<file path="config.mk">
export PLATFORM = ihp-sg13g2
export DESIGN_NAME = lampboard_driver
export DESIGN_NICKNAME = d
export VERILOG_FILES = /design/src/rtl/lampboard_pkg.sv /design/src/rtl/lamp_hold_timer.sv /design/src/rtl/lampboard_driver.sv
export SDC_FILE = /design/constraint.sdc
export NUM_CORES = 1
export LEC_CHECK = 0
export ABC_AREA = 1
export BUFFER_PORTS_ARGS = -buffer_cell sg13g2_buf_2
export CORE_UTILIZATION = 55
export DETAILED_ROUTE_END_ITERATION = 10
export PLACE_DENSITY = 0.87
export SLEW_MARGIN = 30
export SYNTH_ARGS = -nofsm -noshare
export SYNTH_HDL_FRONTEND = slang
export SYNTH_SLANG_ARGS = --single-unit
</file>
<file path="constraint.sdc">
create_clock -name clk -period 2.1 [get_ports clk]
set_input_delay 0.315 -clock clk [delete_from_list [all_inputs] [get_ports clk]]
set_output_delay 0.315 -clock clk [all_outputs]
set_load 0.05 [all_outputs]
</file>
<file path="src/rtl/lampboard_pkg.sv">
// rtl/lampboard_pkg.sv - shared lamp map, FSM state type and lamp-count limit for lampboard_driver
package lampboard_pkg;

  localparam int MAX_LAMPS = 32;

  typedef enum logic {
    ST_IDLE = 1'b0,
    ST_LIT  = 1'b1
  } state_t;

  typedef struct packed {
    logic       ok;
    logic [4:0] idx;
  } lamp_map_t;

  // Expects an already upper-cased character; ok=0 for anything outside A..Z.
  function automatic lamp_map_t map_char(input logic [7:0] ch);
    lamp_map_t m;
    m.ok  = 1'b1;
    m.idx = 5'd0;
    case (ch)
      8'h41: m.idx = 5'd2;
      8'h42: m.idx = 5'd18;
      8'h43: m.idx = 5'd12;
      8'h44: m.idx = 5'd0;
      8'h45: m.idx = 5'd7;
      8'h46: m.idx = 5'd11;
      8'h47: m.idx = 5'd14;
      8'h48: m.idx = 5'd17;
      8'h49: m.idx = 5'd27;
      8'h4A: m.idx = 5'd20;
      8'h4B: m.idx = 5'd23;
      8'h4C: m.idx = 5'd26;
      8'h4D: m.idx = 5'd16;
      8'h4E: m.idx = 5'd21;
      8'h4F: m.idx = 5'd25;
      8'h50: m.idx = 5'd3;
      8'h51: m.idx = 5'd1;
      8'h52: m.idx = 5'd10;
      8'h53: m.idx = 5'd5;
      8'h54: m.idx = 5'd13;
      8'h55: m.idx = 5'd19;
      8'h56: m.idx = 5'd15;
      8'h57: m.idx = 5'd4;
      8'h58: m.idx = 5'd9;
      8'h59: m.idx = 5'd6;
      8'h5A: m.idx = 5'd8;
      default: m.ok = 1'b0;
    endcase
    return m;
  endfunction

endpackage

</file>
<file path="src/rtl/lamp_hold_timer.sv">
// rtl/lamp_hold_timer.sv - load/countdown hold timer; expire is high on the last held cycle
module lamp_hold_timer #(
  parameter int HOLD_CYCLES = 50_000_000
) (
  input  logic clk,
  input  logic rst_n,
  input  logic load,
  input  logic clr,
  output logic expire
);

  localparam int TW = $clog2(HOLD_CYCLES + 1);

  logic [TW-1:0] count;

  always_ff @(posedge clk or negedge rst_n) begin
    if (!rst_n) begin
      count <= '0;
    end else if (clr) begin
      count <= '0;
    end else if (load) begin
      count <= TW'(HOLD_CYCLES);
    end else if (count != '0) begin
      count <= count - TW'(1);
    end
  end

  assign expire = (count == TW'(1));

endmodule

</file>
<file path="src/rtl/lampboard_driver.sv">
// rtl/lampboard_driver.sv - one-hot lampboard driver with hold timer; LAMPBOARD_BLINK_EN adds lamp blinking
module lampboard_driver
  import lampboard_pkg::*;
#(
  parameter int NUM_LAMPS   = 26,
  parameter int HOLD_CYCLES = 50_000_000,
  parameter int BLINK_HALF  = 6_250_000
) (
  input  logic                 clk,
  input  logic                 rst_n,
  input  logic                 in_valid,
  input  logic [7:0]           in_char,
  output logic                 in_ready,
  input  logic                 clear,
  output logic [NUM_LAMPS-1:0] lamps,
  output logic                 busy,
  output logic                 err_invalid
);

  if (NUM_LAMPS < 26 || NUM_LAMPS > MAX_LAMPS) begin : g_bad_num_lamps
    $error("NUM_LAMPS out of range");
  end
  if (HOLD_CYCLES < 2) begin : g_bad_hold
    $error("HOLD_CYCLES must be at least 2");
  end
  if (BLINK_HALF < 1) begin : g_bad_blink
    $error("BLINK_HALF must be at least 1");
  end

  logic [7:0] folded;
  lamp_map_t  mapped;
  logic       mappable;
  logic       accept;
  logic       take;
  logic       expire;
  logic       lamp_on;
  logic [4:0] idx;
  state_t     state;
  state_t     state_nxt;

  assign folded   = (in_char >= 8'h61 && in_char <= 8'h7A) ? (in_char - 8'h20) : in_char;
  assign mapped   = map_char(folded);
  assign mappable = mapped.ok && (32'(mapped.idx) < NUM_LAMPS);
  assign in_ready = ~clear;
  assign accept   = in_valid & in_ready;
  assign take     = accept & mappable;

  lamp_hold_timer #(
    .HOLD_CYCLES(HOLD_CYCLES)
  ) u_timer (
    .clk   (clk),
    .rst_n (rst_n),
    .load  (take),
    .clr   (clear),
    .expire(expire)
  );

  always_ff @(posedge clk or negedge rst_n) begin
    if (!rst_n) state <= ST_IDLE;
    else        state <= state_nxt;
  end

  // A new character beats a simultaneous expiry; clear beats everything.
  always_comb begin
    state_nxt = state;
    case (state)
      ST_IDLE: if (take) state_nxt = ST_LIT;
      ST_LIT: begin
        if (take)        state_nxt = ST_LIT;
        else if (expire) state_nxt = ST_IDLE;
      end
      default: state_nxt = ST_IDLE;
    endcase
    if (clear) state_nxt = ST_IDLE;
  end

  always_ff @(posedge clk or negedge rst_n) begin
    if (!rst_n) begin
      idx         <= 5'd0;
      err_invalid <= 1'b0;
    end else begin
      if (take) idx <= mapped.idx;
      err_invalid <= accept & ~mappable;
    end
  end

`ifdef LAMPBOARD_BLINK_EN
  localparam int BW = (BLINK_HALF > 1) ? $clog2(BLINK_HALF) : 1;

  logic [BW-1:0] blink_cnt;
  logic          blink_on;

  always_ff @(posedge clk or negedge rst_n) begin
    if (!rst_n) begin
      blink_cnt <= '0;
      blink_on  <= 1'b0;
    end else if (clear) begin
      blink_cnt <= '0;
      blink_on  <= 1'b0;
    end else if (take) begin
      blink_cnt <= '0;
      blink_on  <= 1'b1;
    end else if (state == ST_LIT) begin
      if (blink_cnt == BW'(BLINK_HALF - 1)) begin
        blink_cnt <= '0;
        blink_on  <= ~blink_on;
      end else begin
        blink_cnt <= blink_cnt + BW'(1);
      end
    end
  end

  assign lamp_on = blink_on;
`else
  assign lamp_on = 1'b1;
`endif

  assign busy  = (state == ST_LIT);
  assign lamps = (busy && lamp_on) ? (NUM_LAMPS'(1) << idx) : '0;

endmodule

</file>
# --- Word level (Yosys, flattened, before mapping) ---
# Cells that the tools add are included.
classes:
  reduce_logical: 5
  n_div: 0
  eq_ne: 27
  add_sub_neg: 2
  shifts: 1
  muxes: 12
  n_bitwise: 6
  magnitude_cmp: 3
  mul: 0
op_table:
  columns: ["operator", "count"]
  rows:
  - ["8-bit by 7-bit == test with 1-bit output, second input constant", 26]
  - ["5-bit case mux with 25 select lines", 1]
  - ["26-bit two-way mux", 4]
  - ["26-bit by 1-bit == test with 1-bit output, second input constant", 1]
  - ["26-bit nonzero test", 1]
  - ["26-bit OR reduction", 1]
  - ["1-bit by 5-bit << shifter with 26-bit output, first input constant", 1]
  - ["26-bit by 1-bit subtractor with 26-bit output, second input constant", 1]
  - ["8-bit by 7-bit >= comparator with 1-bit output, second input constant", 1]
  - ["8-bit by 7-bit less-or-equal comparator with 1-bit output, second input constant", 1]
  - ["8-bit two-way mux", 1]
  - ["8-bit by 6-bit subtractor with 8-bit output, second input constant", 1]
  - ["5-bit less-than comparator, second input constant", 1]
  - ["1-bit two-way mux", 5]
  - ["1-bit AND", 3]
  - ["1-bit inverter", 3]
  - ["3-bit nonzero test", 1]
  - ["1-bit logical AND", 2]
  - ["1-bit case mux with 2 select lines", 1]
totals:
  latch_bits: 0
  n_memories: 0
  register_bits: 33
  mem_bits_rw: 0
  mem_bits_ro: 0
  elab_cells: 60
  output_inout_bits: 29

# --- Longest topological paths before layout ---
# Gate-level depths: netlist (run 1).
depth:
  ltp_word: 11
  ltp_mapped: 17
  depth_no_buf: 15

# --- Hierarchy ---
# From an unflattened synthesis (run 1), not the netlist that was laid out.
unflattened:
  cells_unflattened: 357
  area_unflattened_um2: 4448.9
by_module_without_submodules:
  columns: ["mod", "instances", "area_per_inst_um2", "cells_each"]
  rows:
  - ["lamp_hold_timer", 1, 2474.8, 159]
  - ["lampboard_driver", 1, 1974.1, 198]

# --- Worst setup path before layout (run 1) ---
# No wires, ideal clock.
synth_timing:
  path_type: "register -> output"
  start: "reg state (netlist: busy)"
  end: "out lamps[10]"
  path_buffers: 0
  slack_ns: 0.479
  stages_incl_launch_ff: 5
  required_time_ns: 1.785
  t_arrival_ns: 1.306
  path_cell_list: "dfrbpq_1 inv_1 nor2_1 nand2_1 nor4_1"
synth_via:
  elab_chain_cells: 1
synth_lines:
  columns: ["item", "line", "text"]
  rows:
  - ["start, declared", "lampboard_driver.sv:38", "state_t state;"]
  - ["start signal, assigned", "lampboard_driver.sv:60", "else state <= state_nxt;"]
  - ["26-bit two-way mux", "lampboard_driver.sv:119", "assign lamps = (busy && lamp_on) ? (NUM_LAMPS'(1) << idx) : '0;"]
  - ["end, declared", "lampboard_driver.sv:15", "output logic [NUM_LAMPS-1:0] lamps,"]
# Every way passes these cells.

# --- Worst setup path after layout (run 1) ---
layout_timing:
  start: "reg u_timer.count[9]"
  end: "reg u_timer.count[5]"
layout_via:
  elab_chain_cells: 2
layout_lines:
  columns: ["item", "line", "text"]
  rows:
  - ["start, declared", "lamp_hold_timer.sv:14", "logic [TW-1:0] count;"]
  - ["start signal, assigned", "lamp_hold_timer.sv:22", "count <= TW'(HOLD_CYCLES);"]
  - ["start signal, assigned", "lamp_hold_timer.sv:24", "count <= count - TW'(1);"]
  - ["26-bit nonzero test", "lamp_hold_timer.sv:23", "end else if (count != '0) begin"]
  - ["3-bit nonzero test (no line)", null, null]
# Every way passes these cells.
# A chain may end at the register's enable or synchronous reset.

==> results of run 1 <==
## registers in the layout, summed over array words and instances, names as in the netlist
register / count
u_timer.count: 26
idx: 5
err_invalid: 1
busy: 1
## cells by family after synthesis
| logic type | count (synthesis) | synth area share |
|---|---|---|
| AND/OR/NAND/NOR | 191 | 0.4025 |
| flip-flops | 33 | 0.3869 |
| buffers and inverters | 48 | 0.07469 |
| XOR/XNOR | 17 | 0.05905 |
| AO/OA/AOI/OAI | 34 | 0.07685 |
## Yosys cell counts (all sizes together) (5+ instances only)
| library cell | n |
|---|---|
| nor2 | 48 |
| buf | 5 |
| nor2b | 23 |
| xor2 | 5 |
| dfrbpq | 33 |
| nand2b | 5 |
| o21ai | 23 |
| xnor2 | 12 |
| nand2 | 55 |
| nor3 | 19 |
| nand4 | 7 |
| nand3 | 23 |
| inv | 43 |
| a21oi | 10 |
| nor4 | 6 |
## area by class of cell
class                      instances  area share
clock buffer                       9     0.02760
inverter                          43     0.05098
multi-input combinational        242      0.4753
clock inverter                     7    0.008049
sequential                        33      0.3415
timing repair buffer              52     0.09659
## layer usage
layer	track usage	up-vias	part of all wire
Metal5	0	-	0
Metal4	0.001600	0	0.033
Metal3	0.1072	51	0.46
Metal2	0.1683	969	0.50
Metal1	-	1187	-
## through the flow
stage,cell area (µm²),util,total power [mW],setup WS [ps]
5_1_grt,4734,0.6552,2.266,96.30
3_5_place_dp,4565,0.6318,1.825,194.4
3_3_place_gp,4565,0.6318,1.811,211.4
6_report,4734,0.6552,2.146,348.9
2_1_floorplan,4179,-,1.710,479.2
4_1_cts,4734,0.6552,2.157,341.7
## worst reg2reg max path, stage delays in order, from the launching register on
cell and delay, ps:
dfrbpq_1 200, nor2_1 70, nand3b_1 130, nor2_1 80, nand3b_1 120, nor2_1 110, nand2_1 130, nor2_1 80
inv_1 50, o21ai_1 260, inv_1 100, nand2_2 100, buf_4 150, nor2b_1 50
## worst paths after layout
path                                  start               end  slack [ps]  cells past startpoint
setup reg to reg           u_timer.count[9]  u_timer.count[5]         350                     13
setup / recovery           u_timer.count[9]  u_timer.count[5]         350                     13
hold reg to reg                      idx[4]            idx[4]         310                      2
max in group asynchronous             rst_n            idx[2]        1290                      3
hold / removal                     in_valid       err_invalid         260                      3
min in group asynchronous             rst_n  u_timer.count[9]         280                      1
## placed cells by master, fill, tap and decap left out, types with 5 or more instances in the layout
cell	Yosys	layout
nor2b_2	6	6
buf_2	1	40
buf_1	2	11
nand3_1	23	23
dfrbpq_1	33	33
nor2_1	37	37
xor2_1	5	5
xnor2_1	12	12
nand2b_1	5	5
nor2b_1	17	17
nor4_1	6	6
nor2_2	11	11
nor3_1	17	17
nand2_2	7	7
inv_1	41	48
nand2_1	48	48
o21ai_1	23	23
buf_4	0	10
nand4_1	7	7
a21oi_1	8	8
## power by group through the flow
stage | Sequential (mW) | Clock (mW) | Combinational [mW]
after floorplan | 1.18 | 0 | 0.534
after global placement | 1.19 | 0 | 0.624
after detailed placement | 1.19 | 0 | 0.633
after CTS | 1.18 | 0.332 | 0.641
after global routing | 1.20 | 0.358 | 0.708
final | 1.18 | 0.324 | 0.641
==> run_results.csv, run 1 <==
group,metric,value,unit
yosys,synth-seq-cells,33,
detailed_routing,wl_metal2,3.586,mm
power_and_ir_drop,clkPwrFrac,0.151,
critical_path,cp_num_buf_inv,3,
yosys,syn_nets,335,
power_and_ir_drop,seqPwrFrac,0.551,
sta,hold_viol,0,
yosys,yosysWarnings,1,
finish,multi_input_area,0.002250,mm²
yosys,synth_cell_type_count,27,
finish,nets,393,
detailed_routing,ant_nets,0,
critical_path,crit_top_cell,"nor2_1",
power_and_ir_drop,power_density,453.3,mW/mm²
clocking,clock-root-buffer,"buf_4",
floorplanning,io_pins,41,
sta,holdWs,256.7,ps
sta,period_share,0.8339,
yosys,avgSynthCellArea,12.94,µm²
floorplanning,die_height,122.2,µm
finish,final_cells,386,
floorplanning,fp-row-count,22,
yosys,synthCells,323,
power_and_ir_drop,p_switching,0.5568,mW
sta,clock.fmax,571.1,MHz
clocking,cts_tree,"built",
power_and_ir_drop,irDropWorstVdd,4249,µV
sta,setup_viol,0,
floorplanning,initial_core_util,0.5784,
power_and_ir_drop,power_frac_comb,0.299,
yosys,synth_top_area_cell,"dfrbpq_1",
critical_path,path_delay_family,"simple AND/OR/NAND/NOR gates",
power_and_ir_drop,p_leak,175.0,nW
sta,slew_headroom,0.8759,
sta,drv_fanout,0,
sta,clock_skew,5.221,ps
global_route,grt_max_degree,9,
clocking,postCtsSetupBuffers,0,
finish,drive_gt1_frac,0.2073,
global_route,track_usage,0.06748,
placement,place_hpwl,5.619,mm
critical_path,path_cells,"nor2_1 -> nand3b_1 -> nor2_1 -> nand3b_1 -> nor2_1 -> nand2_1 -> nor2_1 -> inv_1 -> o21ai_1 -> inv_1 -> nand2_2 -> buf_4 -> nor2b_1",
sta,tns,0,ps
detailed_routing,drt_iter0_drc,127,
outcome,status,"finished, final reports clean",
sta,rsz0062_at_grt,"false",
placement,io_buffer_count,40,
detailed_routing,firstDrtPassIters,5,
yosys,synthTopCellsByArea,"dfrbpq_1 39%, nand2_1 8.3%, nor2_1 6.4%",
power_and_ir_drop,p_int,1.589,mW
clocking,clkTransAtPathRegs,40,ps
clocking,clock-sinks,33,
critical_path,crit_required,2220,ps
critical_path,critPathSlowestCell,"o21ai_1",
hold_path,hold_class,"input pin to register",
detailed_routing,vias,2207,
finish,fillers,403,
critical_path,path_class,"register to register",
clocking,clk_latency,230,ps
critical_path,crit_path_start_kind,"register",
critical_path,cp_max_fo,8,
flow_run,maxCapViolations,0,
clocking,cts.repair.resized,0,
global_route,antenna_found_initial,0,
clocking,htreeDepth,3,
global_route,grt_pass1_wl,11.31,mm
finish,area_growth,13.29,%
global_route,grt_pass1_vias,2137,
detailed_routing,vias_per_cell,5.718,
yosys,synth_top_area_frac,0.3869,
detailed_routing,wirelength,7.127,mm
clocking,cts_buffer_depth,2,
floorplanning,die-area,0.01492,mm²
yosys,synth_ff_type,"dfrbpq_1",
global_route,overflow,0,
detailed_routing,wl_metal3,3.304,mm
power_and_ir_drop,switching_share,0.2594,
critical_path,endpoint_kind,"register",
finish,num_antenna_cells,0,
yosys,ys_seq_area_frac,0.3869,
detailed_routing,drc,0,
clocking,hold_buffers,0,
detailed_routing,dr_wl_metal4,236,µm
critical_path,arrival,1870,ps
finish,seq_area,0.001617,mm²
sta,drv_slew,0,
floorplanning,tap_cells,0,
sta,tightest_slew,311.1,ps
clocking,numCtsBuffers,9,
placement,place.gp.congestion,0.4837,
floorplanning,dieWidth,122.2,µm
placement,placedCellCount,370,
detailed_routing,wl_per_cell,18.46,µm
critical_path,crit_path_max_incr_delay,260,ps
sta,period_needed,1751,ps
yosys,netlist_area,0.004179,mm²
floorplanning,core,0.007225,mm²
No activity file was read; power rests on OpenSTA's default activity.
==> run 2: changes to the inputs <==
--- a/config.mk
+++ b/config.mk
@@ -7,9 +7,9 @@
 export LEC_CHECK = 0
 export ABC_AREA = 1
 export BUFFER_PORTS_ARGS = -buffer_cell sg13g2_buf_2
-export CORE_UTILIZATION = 55
+export CORE_UTILIZATION = 52
 export DETAILED_ROUTE_END_ITERATION = 10
-export PLACE_DENSITY = 0.87
+export PLACE_DENSITY = 0.86
 export SLEW_MARGIN = 30
 export SYNTH_ARGS = -nofsm -noshare
 export SYNTH_HDL_FRONTEND = slang
==> constraint.sdc (replaced) <==
create_clock -name clk -period 1.6 [get_ports clk]
set_input_delay 0.24 -clock clk [delete_from_list [all_inputs] [get_ports clk]]
set_output_delay 0.24 -clock clk [all_outputs]
set_load 0.05 [all_outputs]
==> run 2 against run 1 <==
Flip-flop and latch count unchanged; global-route usage rose by 0.53 points; cell count increased by 9.3%.
==> run_results.csv, run 2 (synthesis results as in run 1) <==
group,metric,value,unit
outcome,status,"finished, final reports clean",
finish,area_growth,20.89,%
global_route,grt_pass1_vias,2376,
finish,reg_top3,"u_timer.count x26, idx x5",
critical_path,cp_num_buf_inv,3,
power_and_ir_drop,p_leak,199.6,nW
clocking,clock-root-buffer,"buf_4",
global_route,antenna_found_initial,0,
critical_path,crit_path_max_incr_delay,140,ps
floorplanning,initial_core_util,0.5383,
clocking,clock-sinks,33,
finish,utilization,0.6508,
sta,clock.fmax,681.1,MHz
detailed_routing,wl_per_cell,18.79,µm
placement,place_hpwl,6.460,mm
detailed_routing,wirelength,7.930,mm
sta,rsz0062_at_grt,"false",
global_route,track_usage,0.07278,
flow_run,maxCapViolations,0,
sta,slew_headroom,0.9089,
finish,num_antenna_cells,0,
finish,mostFrequentLayoutCell,"inv_1",
finish,largest_reg_flops,26,
detailed_routing,vias_per_cell,5.685,
placement,dp_slack,-69.90,ps
floorplanning,core,0.007762,mm²
sta,period_needed,1468,ps
floorplanning,fp-row-count,23,
critical_path,crit_path_start_kind,"input pin",
global_route,overflow,0,
floorplanning,io_pins,41,
power_and_ir_drop,power_density,586.4,mW/mm²
clocking,htreeDepth,3,
sta,drv_fanout,0,
sta,fin_ws,131.9,ps
clocking,cts_buffer_depth,2,
placement,place.gp.congestion,0.5003,
sta,holdWs,178.8,ps
sta,tightest_slew,228.4,ps
placement,placedCellCount,398,
power_and_ir_drop,irDropWorstVdd,7345,µV
finish,nets,429,
finish,fillers,397,
hold_path,hold_class,"input pin to register",
critical_path,path_class,"input pin to register",
clocking,cts_tree,"built",
critical_path,cp_max_fo,6,
critical_path,arrival,1550,ps
sta,period_share,0.9176,
finish,drive_gt1_frac,0.2109,
clocking,numCtsBuffers,9,
critical_path,path_cells,"buf_2 -> nor2_2 -> nand2_2 -> a21oi_2 -> nand2_2 -> nand2_1 -> nor2b_1 -> nor2_2 -> nand2_1 -> nor2_1 -> nand2_1 -> nand2_2 -> nand3_1 -> buf_2 -> buf_4 -> o21ai_1",
global_route,grt_pass1_wl,13.30,mm
floorplanning,die-area,0.01554,mm²
finish,multi_input_area,0.002268,mm²
sta,hold_viol,0,
sta,clock_skew,6.868,ps
detailed_routing,firstDrtPassIters,4,
critical_path,rrSetupSlack,160,ps
floorplanning,tap_cells,0,
critical_path,path_delay_family,"simple AND/OR/NAND/NOR gates",
finish,seq_area,0.001617,mm²
floorplanning,dieWidth,124.6,µm
global_route,grt_max_degree,9,
finish,top_register,"u_timer.count",
critical_path,crit_required,1680,ps
placement,io_buffer_count,40,
finish,final_cells,422,
clocking,clkTransAtPathRegs,40,ps
detailed_routing,drt_iter0_drc,133,
critical_path,endpoint_kind,"register",
critical_path,critPathSlowestCell,"buf_2",
finish,final_cell_mix,"48 x inv_1, 47 x nand2_1, 43 x buf_2",
floorplanning,die_height,124.6,µm
clocking,clk_latency,220,ps
detailed_routing,drc,0,
sta,setup_viol,0,
sta,drv_slew,0,
detailed_routing,vias,2399,
detailed_routing,ant_nets,0,
==> run 2: where the power goes <==
group	internal (mW)	switching, mW
combinational	0.495	0.484
sequential	1.45	0.111
clock	0.219	0.207
==> run 2: repair_timing <==
action                     in CTS  in global routing
hold endpoints to repair        0                  0
resized for setup               0                  5
setup buffers                   0                  8
setup endpoints to repair       0                 22
hold buffers                    0                  0
==> run 2: final cells by class <==
type	instances	area share
Inverter	43	0.04777
Multi-Input combinational cell	242	0.4490
Clock buffer	9	0.02586
Clock inverter	7	0.007543
Sequential cell	33	0.3200
Timing Repair Buffer	88	0.1498
==> run 2: metal layers <==
metal   share of wire  routed length, µm  global-route usage
Metal2           0.58               4579              0.2037
Metal3           0.39               3054              0.1005
Metal4          0.035                277           0.0006135
Metal5         0.0023                 18                   0
==> run 2: worst register-to-register path, stage by stage, from the launching register on <==
cell	delay, ps
dfrbpq_1	200
nor2_1	80
nand3_1	130
nor2_1	90
nand3b_1	130
nor2_2	100
nand2_1	80
nor2_1	60
inv_1	50
o21ai_1	110
buf_2	140
buf_8	90
o21ai_1	70
==> run 2: stage by stage <==
| stage | power [mW] | TNS, ps | cell area, µm² |
|---|---|---|---|
| after floorplan | 2.245 | 0 | 4179 |
| after global placement | 2.421 | -350.4 | 4805 |
| after detailed placement | 2.470 | -1002 | 4805 |
| after CTS | 2.892 | 0 | 4973 |
| after global routing | 3.131 | 0 | 5051 |
| final | 2.962 | 0 | 5051 |
==> run 2: worst paths after layout <==
check                                  from           endpoint  cells after the start
max                              in_char[0]  u_timer.count[14]                     16
min                                in_valid        err_invalid                      3
max reg2reg                u_timer.count[5]  u_timer.count[21]                     12
min reg2reg                          idx[4]             idx[4]                      2
max in group asynchronous             rst_n             idx[1]                      2
min in group asynchronous             rst_n   u_timer.count[7]                      1
==> run 3: changes to the inputs <==
--- a/config.mk
+++ b/config.mk
@@ -7,9 +7,9 @@
 export LEC_CHECK = 0
 export ABC_AREA = 1
 export BUFFER_PORTS_ARGS = -buffer_cell sg13g2_buf_2
-export CORE_UTILIZATION = 52
+export CORE_UTILIZATION = 45
 export DETAILED_ROUTE_END_ITERATION = 10
-export PLACE_DENSITY = 0.86
+export PLACE_DENSITY = 0.77
 export SLEW_MARGIN = 30
 export SYNTH_ARGS = -nofsm -noshare
 export SYNTH_HDL_FRONTEND = slang
==> run 3 against run 2 <==
Sequential power about the same; clock power shrank 2%; core utilization decreased by 9.4 points; critical path depth is the same; total power fell by 0.85%; via count decreased by 2.8%; maximum frequency grew 1.4%; combinational power is 2.1% lower; clock skew shrank 1.5 ps; clock-buffer cell count stayed put; critical path type unchanged; largest power group unchanged.
==> run_results.csv, run 3 (synthesis results as in run 1) <==
group,metric,value,unit
critical_path,arrival,1540,ps
finish,drive_gt1_frac,0.2267,
global_route,antenna_found_initial,0,
sta,slew_headroom,0.9094,
floorplanning,tap_cells,0,
finish,fillers,512,
finish,area_growth,20.97,%
placement,io_buffer_count,40,
clocking,cts_buffer_depth,2,
critical_path,path_class,"input pin to register",
floorplanning,core,0.009072,mm²
detailed_routing,highest_layer,"Metal4",
finish,largest_reg_flops,26,
power_and_ir_drop,irDropWorstVdd,6210,µV
clocking,htreeDepth,3,
placement,placed_area,0.004812,mm²
critical_path,crit_path_start_kind,"input pin",
detailed_routing,drc,0,
critical_path,crit_required,1690,ps
clocking,clock-sinks,33,
global_route,overflow,0,
finish,final_cell_mix,"47 x inv_1, 47 x nand2_1, 43 x buf_2",
detailed_routing,wl_metal2,4.214,mm
critical_path,endpoint_kind,"register",
sta,setup_viol,0,
sta,period_needed,1448,ps
power_and_ir_drop,power_density,581.0,mW/mm²
placement,place.gp.congestion,0.4999,
sta,tightest_slew,227.1,ps
floorplanning,initial_core_util,0.4606,
floorplanning,die_height,131.4,µm
detailed_routing,vias_per_cell,5.566,
critical_path,cp_max_fo,7,
detailed_routing,dr_wl_metal4,317,µm
finish,reg_top3,"u_timer.count x26, idx x5",
flow_run,maxCapViolations,0,
clocking,clkTransAtPathRegs,40,ps
clocking,clock-root-buffer,"buf_4",
sta,clock.fmax,690.8,MHz
detailed_routing,drt_iter0_drc,186,
finish,num_antenna_cells,0,
global_route,grt_pass1_vias,2230,
detailed_routing,firstDrtPassIters,4,
detailed_routing,vias,2332,
global_route,grt_max_degree,9,
placement,dp_slack,-63.34,ps
outcome,status,"finished, final reports clean",
clocking,clk_latency,220,ps
sta,fin_ws,152.3,ps
floorplanning,fp-row-count,25,
floorplanning,io_pins,41,
sta,hold_viol,0,
finish,top_register,"u_timer.count",
sta,drv_slew,0,
detailed_routing,ant_nets,0,
clocking,numCtsBuffers,9,
floorplanning,die-area,0.01726,mm²
detailed_routing,wl_metal3,3.257,mm
finish,nets,426,
global_route,grt_pass1_wl,12.48,mm
sta,drv_fanout,0,
sta,period_share,0.9048,
hold_path,hold_class,"input pin to register",
placement,place_hpwl,6.171,mm
power_and_ir_drop,power,2.937,mW
clocking,cts_tree,"built",
floorplanning,dieWidth,131.4,µm
finish,final_cell_area,0.005055,mm²
power_and_ir_drop,p_leak,277.9,nW
global_route,track_usage,0.06214,
detailed_routing,wirelength,7.789,mm
detailed_routing,wl_per_cell,18.59,µm
sta,clock_skew,5.341,ps
[run 3: final cells by class]
| type | count | area (µm²) | share of cell area |
|---|---|---|---|
| Sequential cell | 33 | 1620 | 0.3205 |
| Multi-Input combinational cell | 242 | 2273 | 0.4497 |
| Inverter | 43 | 243.1 | 0.04810 |
| Clock inverter | 7 | 38.10 | 0.007538 |
| Clock buffer | 9 | 130.6 | 0.02584 |
| Timing Repair Buffer | 85 | 749.3 | 0.1482 |
[run 3: layer usage]
metal / track usage / vias to the layer above
Metal1: - / 1262
Metal2: 0.1651 / 1004
Metal3: 0.09280 / 66
Metal4: 0 / 0
Metal5: 0 / -
[run 3: stage by stage]
step	hold WS [ps]	cells	TNS, ps	utilization
2_1_floorplan	275.7	323	0	-
3_3_place_gp	293.3	398	-564.1	0.5304
3_5_place_dp	293.2	398	-1180	0.5304
4_1_cts	207.5	414	0	0.5490
5_1_grt	213.5	419	-183.8	0.5572
6_report	213.6	419	0	0.5572
[run 3: repair_timing]
action	4_1_cts	5_1_grt
setup buffers	0	5
resized for setup	0	10
endpoints found under the setup margin	0	30
hold buffers	0	0
[run 3: final timing paths]
path                                   from           endpoint  slack (ps)  cells past startpoint
min in group asynchronous             rst_n  u_timer.count[10]         240                      1
setup / recovery                 in_char[0]  u_timer.count[21]         150                     16
hold / removal                     in_valid        err_invalid         210                      3
max in group asynchronous             rst_n   u_timer.count[0]        1070                      2
hold reg to reg                      idx[4]             idx[4]         310                      2
setup reg to reg           u_timer.count[5]  u_timer.count[20]         160                     12
[run 3: power by group]
group          switching, mW  internal, mW
Combinational          0.471         0.487
Clock                  0.198         0.219
Sequential             0.112          1.45
[run 3: worst max-delay path: stages]
cell,delay [ps]
buf_2,90
nor2_2,80
nand2_2,90
a21oi_2,80
nand2_2,100
nand2_1,100
nor2b_1,60
nor2_2,70
nand2_1,60
nor2_1,70
nand2_1,70
nand2_2,40
nand3_1,130
buf_4,130
buf_2,90
o21ai_1,40
